$ cat config.mk
export PLATFORM = asap7
export DESIGN_NAME = dmem_arbiter
export DESIGN_NICKNAME = d
export VERILOG_FILES = /design/src/rtl/dmem_arbiter.sv
export SDC_FILE = /design/constraint.sdc
export NUM_CORES = 1
export LEC_CHECK = 0
export ABC_AREA = 1
export BUFFER_PORTS_ARGS = -buffer_cell BUFx2_ASAP7_75t_R
export CAP_MARGIN = 20
export CORE_ASPECT_RATIO = 0.5
export CORE_UTILIZATION = 48
export CORNER = TC
export DETAILED_ROUTE_END_ITERATION = 10
export GPL_TIMING_DRIVEN = 1
export MAX_ROUTING_LAYER = M5
export PLACE_DENSITY = 0.74
export SLEW_MARGIN = 20
export SYNTH_ARGS = -nofsm -noshare
export SYNTH_HDL_FRONTEND = slang
export SYNTH_SLANG_ARGS = --single-unit
$ cat constraint.sdc
# times in ps, capacitances in fF
create_clock -name clk -period 769 [get_ports clk]
set_input_delay 115.35 -clock clk [delete_from_list [all_inputs] [get_ports clk]]
set_output_delay 115.35 -clock clk [all_outputs]
set_load 10 [all_outputs]
$ cat src/rtl/dmem_arbiter.sv
// Two-port arbiter and sequencer in front of the 4096 x 8 data memory.
// The CPU memory stage and a DMA/debug requester share the memory through
// req/ack handshakes; each legal access drives the memory strobes for one
// cycle and returns registered read data one cycle later with the ack.
// Illegal requests (bad length, misaligned, out of range) never reach memory.
// Optional build macro: DMEM_ARB_CPU_PRIORITY_EN selects fixed CPU priority
// instead of round-robin arbitration.
module dmem_arbiter #(
  parameter int DEPTH = 4096,
  parameter int AW    = 12
) (
  input  logic        clk,
  input  logic        reset,
  input  logic        cpureq,
  input  logic        cpuwe,
  input  logic [31:0] cpuaddr,
  input  logic [31:0] cpuwdata,
  input  logic [1:0]  cpulength,
  input  logic        cpusign,
  output logic        cpuack,
  output logic [31:0] cpurdata,
  output logic        cpuerr,
  input  logic        dmareq,
  input  logic        dmawe,
  input  logic [31:0] dmaaddr,
  input  logic [31:0] dmawdata,
  input  logic [1:0]  dmalength,
  input  logic        dmasign,
  output logic        dmaack,
  output logic [31:0] dmardata,
  output logic        dmaerr,
  output logic [31:0] memaddress,
  output logic [31:0] memwdata,
  output logic        memread,
  output logic        memwrite,
  output logic [1:0]  memlength,
  output logic        memsign,
  input  logic [31:0] memrdata,
  output logic        busy
);

  typedef enum logic [1:0] {
    IDLE   = 2'b00,
    ACCESS = 2'b01,
    RESP   = 2'b10
  } state_t;

  state_t      state_q, state_d;

  logic        grantDma_q;
  logic        err_q;
  logic        we_q;
  logic [31:0] rdata_q;
  logic [31:0] memAddr_q;
  logic [31:0] memWdata_q;
  logic [1:0]  memLength_q;
  logic        memSign_q;

  logic        anyReq;
  logic        pickDma;
  logic        grantNow;
  logic        selWe;
  logic [31:0] selAddr;
  logic [31:0] selWdata;
  logic [1:0]  selLength;
  logic        selSign;
  logic [2:0]  selSize;
  logic [32:0] selEnd;
  logic        selIllegal;

  assign anyReq   = cpureq | dmareq;
  assign grantNow = (state_q == IDLE) && anyReq;

`ifdef DMEM_ARB_CPU_PRIORITY_EN
  // Fixed priority: DMA is only chosen when the CPU is not requesting.
  always_comb begin
    pickDma = ~cpureq;
  end
`else
  logic lastDma_q;

  // Round-robin choice: on contention the port that did not win last time goes.
  always_comb begin
    pickDma = dmareq & (~cpureq | ~lastDma_q);
  end

  // Remember the last winner; reset pretends DMA went last so the CPU goes first.
  always_ff @(posedge clk or posedge reset) begin
    if (reset) begin
      lastDma_q <= 1'b1;
    end else if (grantNow) begin
      lastDma_q <= pickDma;
    end
  end
`endif

  // Steer the winning port's request fields onto one set of wires.
  always_comb begin
    selWe     = pickDma ? dmawe     : cpuwe;
    selAddr   = pickDma ? dmaaddr   : cpuaddr;
    selWdata  = pickDma ? dmawdata  : cpuwdata;
    selLength = pickDma ? dmalength : cpulength;
    selSign   = pickDma ? dmasign   : cpusign;
  end

  // Legality check: length code, alignment, and the last byte touched must
  // fall inside both the AW-bit decode window and the populated DEPTH.
  always_comb begin
    selIllegal = 1'b0;
    case (selLength)
      2'b00:   selSize = 3'd4;
      2'b01:   selSize = 3'd1;
      2'b10:   selSize = 3'd2;
      default: selSize = 3'd1;
    endcase
    selEnd = {1'b0, selAddr} + {30'd0, selSize} - 33'd1;
    if (selLength == 2'b11) begin
      selIllegal = 1'b1;
    end
    if ((selLength == 2'b00) && (selAddr[1:0] != 2'b00)) begin
      selIllegal = 1'b1;
    end
    if ((selLength == 2'b10) && selAddr[0]) begin
      selIllegal = 1'b1;
    end
    if (((selEnd >> AW) != 33'd0) || (selEnd >= 33'(DEPTH))) begin
      selIllegal = 1'b1;
    end
  end

  // Sequencer next state: illegal requests skip the memory cycle entirely.
  always_comb begin
    state_d = state_q;
    case (state_q)
      IDLE: begin
        if (anyReq) begin
          state_d = selIllegal ? RESP : ACCESS;
        end
      end
      ACCESS:  state_d = RESP;
      RESP:    state_d = IDLE;
      default: state_d = IDLE;
    endcase
  end

  // State register; reset mid-access abandons the transaction without an ack.
  always_ff @(posedge clk or posedge reset) begin
    if (reset) begin
      state_q <= IDLE;
    end else begin
      state_q <= state_d;
    end
  end

  // Latch the grant, its direction and its verdict when a request is accepted.
  always_ff @(posedge clk or posedge reset) begin
    if (reset) begin
      grantDma_q <= 1'b0;
      err_q      <= 1'b0;
      we_q       <= 1'b0;
    end else if (grantNow) begin
      grantDma_q <= pickDma;
      err_q      <= selIllegal;
      we_q       <= selWe;
    end
  end

  // Memory-side fields change only for legal grants so they hold otherwise.
  always_ff @(posedge clk or posedge reset) begin
    if (reset) begin
      memAddr_q   <= 32'd0;
      memWdata_q  <= 32'd0;
      memLength_q <= 2'b00;
      memSign_q   <= 1'b0;
    end else if (grantNow && !selIllegal) begin
      memAddr_q   <= selAddr;
      memWdata_q  <= selWdata;
      memLength_q <= selLength;
      memSign_q   <= selSign;
    end
  end

  // Response data: cleared at grant, filled from memory at the end of a load.
  always_ff @(posedge clk or posedge reset) begin
    if (reset) begin
      rdata_q <= 32'd0;
    end else if (grantNow) begin
      rdata_q <= 32'd0;
    end else if (state_q == ACCESS) begin
      rdata_q <= we_q ? 32'd0 : memrdata;
    end
  end

  // Output decode straight from the state register so reset drops strobes at once.
  always_comb begin
    memread    = (state_q == ACCESS) && !we_q;
    memwrite   = (state_q == ACCESS) && we_q;
    memaddress = memAddr_q;
    memwdata   = memWdata_q;
    memlength  = memLength_q;
    memsign    = memSign_q;
    busy       = (state_q != IDLE);
    cpuack     = (state_q == RESP) && !grantDma_q;
    dmaack     = (state_q == RESP) && grantDma_q;
    cpuerr     = cpuack && err_q;
    dmaerr     = dmaack && err_q;
    cpurdata   = cpuack ? rdata_q : 32'd0;
    dmardata   = dmaack ? rdata_q : 32'd0;
  end

endmodule
==> results.cfg, run 1 <==
[cts]
cts_sinks = 105
cts_hold_buf = 0
cts_resized = 0
root_buffer = BUFx8
cts_tree = built
clk_pin_slew_ps = 20
cts-buffers-inserted = 9
clock_path_buffers = 2
postCtsSetupRepairBufs = 0
clk_latency_ps = 56
cts_max_level = 3

[critical_path]
crit_family = compound AO/OA/AOI/OAI gates
crit_buf_inv = 4
critPathLaunchType = flop
required_ps = 806
critical_path.max_stage_delay_ps = 67
cp.arrival_ps = 693
endpoint_kind = flop
crit_chain = INVx1 -> AOI21x1 -> BUFx6f -> NAND2x1 -> NAND2x2 -> AOI21x1 -> NOR2x2 -> INVx1 -> OAI21x1 -> AOI21x1 -> AOI21x1 -> AOI21x1 -> XOR2x2 -> NAND2x1 -> NOR2x1 -> NAND2x1 -> NOR3x1 -> NAND2x2 -> BUFx6f -> OAI21x1 -> NAND2x2
path_class = flop to flop
cp_max_fo = 49
worst_path_most_repeated_cell = AOI21x1
cp_slowest_cell = DFFASRHQNx1

[sta]
grt_setup_unrepaired = no
tns_ps = 0
finalSetupViolCount = 0
post-route-worst-setup-slack_ps = 113.4
timing.final.crit_share_pct = 85.26
drv_slew = 0
hold_slack_ps = 60.39
fmax_mhz = 1525
maxSlewHeadroom_pct = 19.40
finalHoldViolations = 0
clock-skew-final_ps = 4.017
worst_pin_slew_ps = 257.9
min_period_ps = 655.6

[placed_design]
io_buffers = 309
place_ws_ps = 58.11
gp_congestion = 0.6115
dp_hpwl_um = 2442

[status]
status = completed

[hold_path]
min_path_type = flop to flop

[synth]
yosysWarnings = 1
async_flop_share_pct = 100.0
synthFlopType = DFFASRHQNx1
synth.distinct_cells = 31
seq_area_frac_synth_pct = 29.60
avgSynthCellArea_um2 = 0.1217
synthCells = 1105
synth-seq-cells = 105
synth_area_um2 = 134.5

[grt]
grt.total_usage_pct = 13.40
grt_max_degree = 74
grt_pass1_vias = 10113
grt-ovfl-total = 0
grt_pass1_wl_um = 4893

[routing]
postRouteWirelength_um = 2988
vias = 10370
drtPass1Iterations = 3
drc = 0
drtAntennaViolNets = 0
wire_per_inst_um = 1.892
via_per_inst = 6.567
first_iter_violations = 181

[power_and_ir_drop]
power_density_nw_per_um2 = 2722
intPower_mw = 0.2483
p_seq_share_pct = 22.8
combPwrFrac_pct = 50.5
p_clk_share_pct = 26.7
p_sw_mw = 0.1961
swShare_pct = 44.11
power.leakage_nw = 128.7
ir_drop_v = 0.001619

[cells_and_area]
area_growth_pct = 21.45
n_fill_cell = 1516
final_common_cell = BUFx2
layout-drive-gt1-share_pct = 38.85
antenna_cells = 0
seq_area_um2 = 39.80
multi_input_area_um2 = 80.15
fin_nets = 1660
mostFrequentLayoutCells = 309 x BUFx2, 206 x INVx1, 144 x NAND2x1, 127 x AND2x2

[die]
dieArea_um2 = 355.1
ios = 310
die_x_um = 25.67
row_count = 43
dieHeight_um = 13.84
initial_core_util_pct = 49.08
coreArea_um2 = 274.0

[job]
drv_cap = 0
-- final timing paths --
| kind | from | end | slack, ps | depth (start not counted) |
|---|---|---|---|---|
| worst max register to register | lastDma_q$_DFFE_PP1P_ | memwdata[13]$_DFFE_PP0P_ | 113 | 21 |
| min in group asynchronous | reset | memaddress[8]$_DFFE_PP0P_ | 79 | 2 |
| worst max-delay path | lastDma_q$_DFFE_PP1P_ | memwdata[13]$_DFFE_PP0P_ | 113 | 21 |
| max in group asynchronous | reset | rdata_q[25]$_DFFE_PP0P_ | 524 | 3 |
| worst min-delay path | memaddress[24]$_DFFE_PP0P_ | memaddress[24]$_DFFE_PP0P_ | 60 | 1 |
| worst min register to register | memaddress[24]$_DFFE_PP0P_ | memaddress[24]$_DFFE_PP0P_ | 60 | 1 |
-- layout make-up --
cell class | instances | share of cell area (%)
clock inverters | 3 | 0.3304
tie cells | 105 | 2.813
flip-flops and latches | 105 | 24.38
repair buffers | 321 | 14.69
clock buffers | 13 | 1.429
multi-input cells | 734 | 49.08
well taps | 86 | 1.536
inverters | 212 | 5.750
-- flip-flops by register name (all words and copies together) (netlist names) --
name,flops
rdata_q,32
lastDma_q,1
grantDma_q,1
we_q,1
memwdata,32
state_q,2
memlength,2
err_q,1
memsign,1
memaddress,32
-- synthesized netlist by cell type (all sizes together) (2+ instances only) --
library cell | number | area [µm²]
OAI21 | 102 | 11.90
AOI211 | 2 | 0.3499
DFFASRHQN | 105 | 39.80
OR3 | 3 | 0.2624
OR2 | 3 | 0.2624
AO32 | 34 | 3.966
NOR3 | 5 | 0.8019
XNOR2 | 6 | 0.9623
AO21 | 52 | 4.549
XOR2 | 39 | 6.255
AND3 | 10 | 0.8748
NAND2 | 167 | 15.95
OA21 | 16 | 1.633
AND2 | 127 | 11.11
BUF | 53 | 5.147
NAND3 | 57 | 9.142
AOI21 | 38 | 4.432
NOR2 | 70 | 7.348
INV | 212 | 9.331
-- routing by layer --
metal / wire length [µm] / vias to the layer above / global-route usage [%]
M3: 1506 / 567 / 21.87
M2: 1060 / 5447 / 21.59
M4: 181 / 249 / 2.227
M1: - / 4107 / -
M7: 0 / - / -
M6: 0 / 0 / -
M5: 240 / 0 / 4.476
-- power by group through the flow --
| stage | registers [mW] | logic [mW] | clock network, mW |
|---|---|---|---|
| floorplan | 0.104 | 0.194 | 0 |
| global placement | 0.104 | 0.222 | 0 |
| detailed placement | 0.104 | 0.225 | 0 |
| CTS | 0.101 | 0.225 | 0.120 |
| global route | 0.101 | 0.236 | 0.124 |
| finish | 0.101 | 0.224 | 0.119 |
-- cells by family after synthesis --
family                   synth area share [%]
AND/OR/NAND/NOR                         34.18
buffers and inverters                   10.77
AO/OA/AOI/OAI                           19.95
flip-flops                              29.60
XOR/XNOR                                5.368
adder cells (fa/ha/maj)               0.09759
other                                 0.03253
-- per-stage QoR --
stage | area, µm² | std cells | power [mW] | util, %
final | 163.3 | 1579 | 0.4444 | 59.60
after global routing | 163.3 | 1579 | 0.4614 | 59.60
after CTS | 163.3 | 1579 | 0.4464 | 59.60
after detailed placement | 160.4 | 1563 | 0.3291 | 58.55
after global placement | 160.4 | 1563 | 0.3268 | 58.55
after floorplan | 139.0 | 1209 | 0.2989 | -
No activity file was read; power rests on OpenSTA's default activity.
==> inputs of run 2 (changes only) <==
--- a/config.mk
+++ b/config.mk
@@ -9,12 +9,12 @@
 export BUFFER_PORTS_ARGS = -buffer_cell BUFx2_ASAP7_75t_R
 export CAP_MARGIN = 20
 export CORE_ASPECT_RATIO = 0.5
-export CORE_UTILIZATION = 48
+export CORE_UTILIZATION = 54
 export CORNER = TC
 export DETAILED_ROUTE_END_ITERATION = 10
 export GPL_TIMING_DRIVEN = 1
 export MAX_ROUTING_LAYER = M5
-export PLACE_DENSITY = 0.74
+export PLACE_DENSITY = 0.82
 export SLEW_MARGIN = 20
 export SYNTH_ARGS = -nofsm -noshare
 export SYNTH_HDL_FRONTEND = slang
==> constraint.sdc (replaced) <==
# times in ps, capacitances in fF
create_clock -name clk -period 769 [get_ports clk]
set_input_delay 153.8 -clock clk [delete_from_list [all_inputs] [get_ports clk]]
set_output_delay 153.8 -clock clk [all_outputs]
set_load 10 [all_outputs]
==> run 2 against run 1 <==
Non-clock buffer count rose by 3. Global-route usage rose by 1.3 points. Routed wire length fell by 1.1%. Utilization rose by 6.8 points. Hold slack improved by 2.5 ps. Cell count barely moved. Register-to-register slack improved by 16 ps. Critical path depth did not move. Maximum frequency fell by 3.5%. Highest routed layer unchanged.
==> results.cfg, run 2 (synthesized netlist as in run 1, its figures left out) <==
[status]
status = completed

[routing]
postRouteWirelength_um = 2956
vias = 10379
via_per_inst = 6.577
first_iter_violations = 200
drtAntennaViolNets = 0
wire_per_inst_um = 1.873
drc = 0
drtPass1Iterations = 4

[power_and_ir_drop]
ir_drop_v = 0.001310
power_density_nw_per_um2 = 2669
power.leakage_nw = 128.7

[cts]
cts_sinks = 105
clk_pin_slew_ps = 19
clk_latency_ps = 57
cts_tree = built
cts-buffers-inserted = 9
clock_path_buffers = 2
cts_hold_buf = 0
postCtsSetupRepairBufs = 0
cts_resized = 0
root_buffer = BUFx8
cts_max_level = 3

[sta]
tns_ps = 0
drv_slew = 0
finalHoldViolations = 0
timing.final.crit_share_pct = 88.39
maxSlewHeadroom_pct = 26.86
clock-skew-final_ps = 3.947
finalSetupViolCount = 0
worst_pin_slew_ps = 234.1
grt_setup_unrepaired = no
fmax_mhz = 1471
min_period_ps = 679.7
hold_slack_ps = 62.89

[die]
dieHeight_um = 13.16
ios = 310
die_x_um = 24.32
coreArea_um2 = 246.3
initial_core_util_pct = 54.59
dieArea_um2 = 319.9
row_count = 41

[critical_path]
critical_path.max_stage_delay_ps = 55
worstReg2RegStart = lastDma_q$_DFFE_PP1P_
cp_max_fo = 40
cp.arrival_ps = 716
r2r-end = memwdata[11]$_DFFE_PP0P_
r2r_cells = 21
cp_slowest_cell = AOI21x1
endpoint_kind = flop
crit_start = dmareq
worst-r2r-setup-slack_ps = 129
crit_family = compound AO/OA/AOI/OAI gates
required_ps = 806
path_class = input pin to flop
crit_buf_inv = 6
crit_chain = BUFx2 -> INVx1 -> AOI21x1 -> BUFx6f -> NAND2x1 -> NAND2x2 -> AOI21x1 -> OAI21x1 -> OAI21x1 -> AOI21x1 -> OAI21x1 -> AOI21x1 -> INVx1 -> AO21x1 -> XOR2x2 -> INVx1 -> NOR3x1 -> NAND2x2 -> BUFx6f -> OAI21x1 -> NAND2x2
critPathLaunchType = input pin

[cells_and_area]
antenna_cells = 0
fin_area_um2 = 163.5
mostFrequentLayoutCells = 310 x BUFx2, 206 x INVx1, 144 x NAND2x1, 127 x AND2x2
fin_nets = 1663
area_growth_pct = 21.57
post-route-util_pct = 66.37
layout-drive-gt1-share_pct = 38.97
final_common_cell = BUFx2

[grt]
grt_max_degree = 56
grt.total_usage_pct = 14.69
m3_usage_pct = 25.44
gr-usage-m2_pct = 22.66
grt_pass1_wl_um = 4828
use_m4_pct = 2.243
grt-ovfl-total = 0
grt_pass1_vias = 10209
grt-busiest-layer = M3

[hold_path]
hold_end = memaddress[12]$_DFFE_PP0P_
hp-start = memaddress[12]$_DFFE_PP0P_
whs_path_depth = 1
min_path_type = flop to flop

[placed_design]
dpl_cell_area_um2 = 160.6
gp_congestion = 0.6227
dp_hpwl_um = 2480
io_buffers = 309

[job]
drv_cap = 0
-- run 2: changes by cell type in the layout (fill, tap and decap cells not counted), sizes merged --
cell and delta:
BUF +1, INV +1, CKINVDC +1
-- run 2: metrics by stage --
stage               power (mW)  cells  worst slack [ps]
floorplan               0.2989   1209             125.8
global placement        0.3268   1562             52.96
detailed placement      0.3294   1562             35.77
CTS                     0.4373   1578             100.4
global route            0.4532   1578             70.93
finish                  0.4363   1578             89.28
-- run 2: layout make-up --
type,count,area [µm²]
flip-flops and latches,105,39.80
clock buffers,11,1.823
fillers,1354,82.83
multi-input cells,734,80.15
clock inverters,5,1.006
repair buffers,324,24.30
tie cells,105,4.593
inverters,212,9.390
well taps,82,2.391
-- run 2: per-layer routing --
metal | routed length [µm] | share of wire, %
M7 | 0 | 0
M6 | 0 | 0
M5 | 183 | 6.2
M4 | 217 | 7.3
M3 | 1577 | 53
M2 | 978 | 33
-- run 2: worst max path at each step --
stage | slack (ps) | endpoint | cells past startpoint
5_1_grt | 71 | memwdata[11]$_DFFE_PP0P_ | 21
4_1_cts | 100 | memwdata[11]$_DFFE_PP0P_ | 21
6_report | 89 | memwdata[11]$_DFFE_PP0P_ | 21
2_1_floorplan | 126 | memwdata[10]$_DFFE_PP0P_ | 22
3_3_place_gp | 53 | memwdata[8]$_DFFE_PP0P_ | 22
3_5_place_dp | 36 | memwdata[11]$_DFFE_PP0P_ | 21
-- run 2: power breakdown --
| part | total, mW | internal [mW] | switching, mW |
|---|---|---|---|
| registers | 0.101 | 0.100 | 0.000909 |
| logic | 0.225 | 0.0865 | 0.139 |
| clock network | 0.110 | 0.0504 | 0.0594 |
| total | 0.436 | 0.237 | 0.199 |
-- run 2: worst reg2reg max path: stages (launching register included) --
cell         delay [ps]
DFFASRHQNx1          66
INVx1                22
AOI21x1              43
BUFx6f               42
NAND2x1              23
NAND2x2              22
AOI21x1              41
NOR2x2               26
INVx1                18
OAI21x1              15
AOI21x1              29
OAI21x1              22
AOI21x1              28
INVx1                13
AO21x1               24
XOR2x2               30
INVx1                13
NOR3x1               18
NAND2x2              23
BUFx6f               43
OAI21x1              42
NAND2x2              20
==> inputs of run 3 (changes only) <==
--- a/config.mk
+++ b/config.mk
@@ -8,8 +8,10 @@
 export ABC_AREA = 1
 export BUFFER_PORTS_ARGS = -buffer_cell BUFx2_ASAP7_75t_R
 export CAP_MARGIN = 20
+export CELL_PAD_IN_SITES_DETAIL_PLACEMENT = 1
+export CELL_PAD_IN_SITES_GLOBAL_PLACEMENT = 2
 export CORE_ASPECT_RATIO = 0.5
-export CORE_UTILIZATION = 54
+export CORE_UTILIZATION = 33
 export CORNER = TC
 export DETAILED_ROUTE_END_ITERATION = 10
 export GPL_TIMING_DRIVEN = 1
==> constraint.sdc (replaced) <==
# times in ps, capacitances in fF
create_clock -name clk -period 650 [get_ports clk]
set_input_delay 130 -clock clk [delete_from_list [all_inputs] [get_ports clk]]
set_output_delay 130 -clock clk [all_outputs]
set_load 10 [all_outputs]
==> run 3 against run 2 <==
Clock-buffer cell count fell by 1. Sequential power rose by 19%. Clock skew rose by 0.32 ps. Largest cell class unchanged. Design area rose by 6.4%. First-iteration DRC count fell by 27%. Clock power rose by 19%.
==> results.cfg, run 3 (synthesized netlist as in run 1, its figures left out) <==
[cts]
cts_tree = built
clk_pin_slew_ps = 20
cts-buffers-inserted = 9
postCtsSetupRepairBufs = 0
cts_hold_buf = 0
cts_sinks = 105
clk_latency_ps = 57
clock_path_buffers = 2
root_buffer = BUFx8
cts_resized = 0
cts_max_level = 3

[sta]
post-route-worst-setup-slack_ps = 35.90
finalHoldViolations = 0
maxSlewHeadroom_pct = 26.66
drv_slew = 0
grt_setup_unrepaired = no
timing.final.crit_share_pct = 94.48
min_period_ps = 614.1
worst_pin_slew_ps = 234.7
clock-skew-final_ps = 4.264
tns_ps = 0
finalSetupViolCount = 0
fmax_mhz = 1628

[cells_and_area]
antenna_cells = 0
final_common_cell = BUFx2
fin_nets = 1763
mostFrequentLayoutCells = 309 x BUFx2, 206 x INVx1, 144 x NAND2x1, 127 x AND2x2, 106 x BUFx3
layout-drive-gt1-share_pct = 42.79
area_growth_pct = 29.34
fin_area_um2 = 173.9

[routing]
wl_m3_um = 1936
drc = 0
drtAntennaViolNets = 0
wire_per_inst_um = 2.022
drtPass1Iterations = 4
vias = 10683
wl_m4_um = 159
wl_m2_um = 1182
first_iter_violations = 146
postRouteWirelength_um = 3492
via_per_inst = 6.186

[die]
die_x_um = 30.55
coreArea_um2 = 400.3
dieHeight_um = 16.27
ios = 310
row_count = 52
dieArea_um2 = 497.1
initial_core_util_pct = 33.59

[grt]
grt-ovfl-total = 0
grt_pass1_wl_um = 5622
gr-usage-m2_pct = 16.23
m3_usage_pct = 20.82
grt_max_degree = 73
grt-busiest-layer = M3
use_m4_pct = 1.640
grt_pass1_vias = 11263
grt.total_usage_pct = 11.25

[critical_path]
cp_max_fo = 39
crit_start = cpureq
required_ps = 688
path_class = input pin to flop
cp.arrival_ps = 652
critPathLaunchType = input pin
worstReg2RegStart = lastDma_q$_DFFE_PP1P_
endpoint_kind = flop

[placed_design]
dp_hpwl_um = 2967
place_ws_ps = -21.96
dpl_cell_area_um2 = 171.3
gp_congestion = 0.6153
io_buffers = 309

[power_and_ir_drop]
power.leakage_nw = 142.0
power.total_mw = 0.5621
power_density_nw_per_um2 = 3232
ir_drop_v = 0.001196

[status]
status = completed

[hold_path]
min_path_type = flop to flop
hp-start = memaddress[24]$_DFFE_PP0P_

[job]
drv_cap = 0
==> run 3: final timing paths <==
kind                            slack [ps]                         end  cells after the start
worst max-delay path                    36    memwdata[13]$_DFFE_PP0P_                     22
min in group asynchronous              117     memwdata[2]$_DFFE_PP0P_                      2
max in group asynchronous              384  memaddress[19]$_DFFE_PP0P_                      3
worst min-delay path                    59  memaddress[24]$_DFFE_PP0P_                      1
worst max register to register          63    memwdata[12]$_DFFE_PP0P_                     22
worst min register to register          59  memaddress[24]$_DFFE_PP0P_                      1
==> run 3: metrics by stage <==
step	std cells	hold WS (ps)	utilization (%)
detailed placement	1711	59.48	42.80
floorplan	1209	57.09	-
CTS	1727	59.44	43.44
global route	1727	63.59	43.44
finish	1727	59.13	43.44
global placement	1711	59.89	42.80
==> run 3: cell type report <==
| cell class | count | area (µm²) |
|---|---|---|
| Fill cell | 2801 | 226.4 |
| Timing Repair Buffer | 424 | 33.58 |
| Tap cell | 131 | 3.820 |
| Multi-Input combinational cell | 734 | 80.15 |
| Sequential cell | 105 | 39.80 |
| Clock inverter | 6 | 0.8019 |
| Clock buffer | 10 | 1.779 |
| Tie cell | 105 | 4.593 |
| Inverter | 212 | 9.390 |
==> run 3: per-layer routing <==
layer | up-vias | part of all wire, %
M7 | - | 0
M6 | 0 | 0
M5 | 0 | 6.1
M4 | 259 | 4.6
M3 | 450 | 55
M2 | 5661 | 34
M1 | 4313 | -
==> run 3: critical path: stages <==
cell and delay [ps]:
BUFx2 17, INVx1 13, OAI21x1 16, BUFx24 34, BUFx3 40, OAI21x1 26, INVx1 19, XOR2x2 35
NAND2x1 16, NOR2x1 17, NAND2x1 21, NOR2x1 16, AOI21x1 24, INVx1 12, AO21x1 23, XOR2x2 29
INVx1 13, NOR3x1 19, NAND2x2 27, BUFx10 39, OAI21x1 20, NAND2x2 17
==> run 3: report_power, final <==
| group | total (mW) | switching, mW | leakage [nW] | internal, mW |
|---|---|---|---|---|
| Combinational | 0.312 | 0.174 | 123 | 0.137 |
| Clock | 0.131 | 0.0716 | 3.19 | 0.0593 |
| Sequential | 0.120 | 0.00109 | 16.2 | 0.119 |
| Total | 0.562 | 0.247 | 142 | 0.315 |
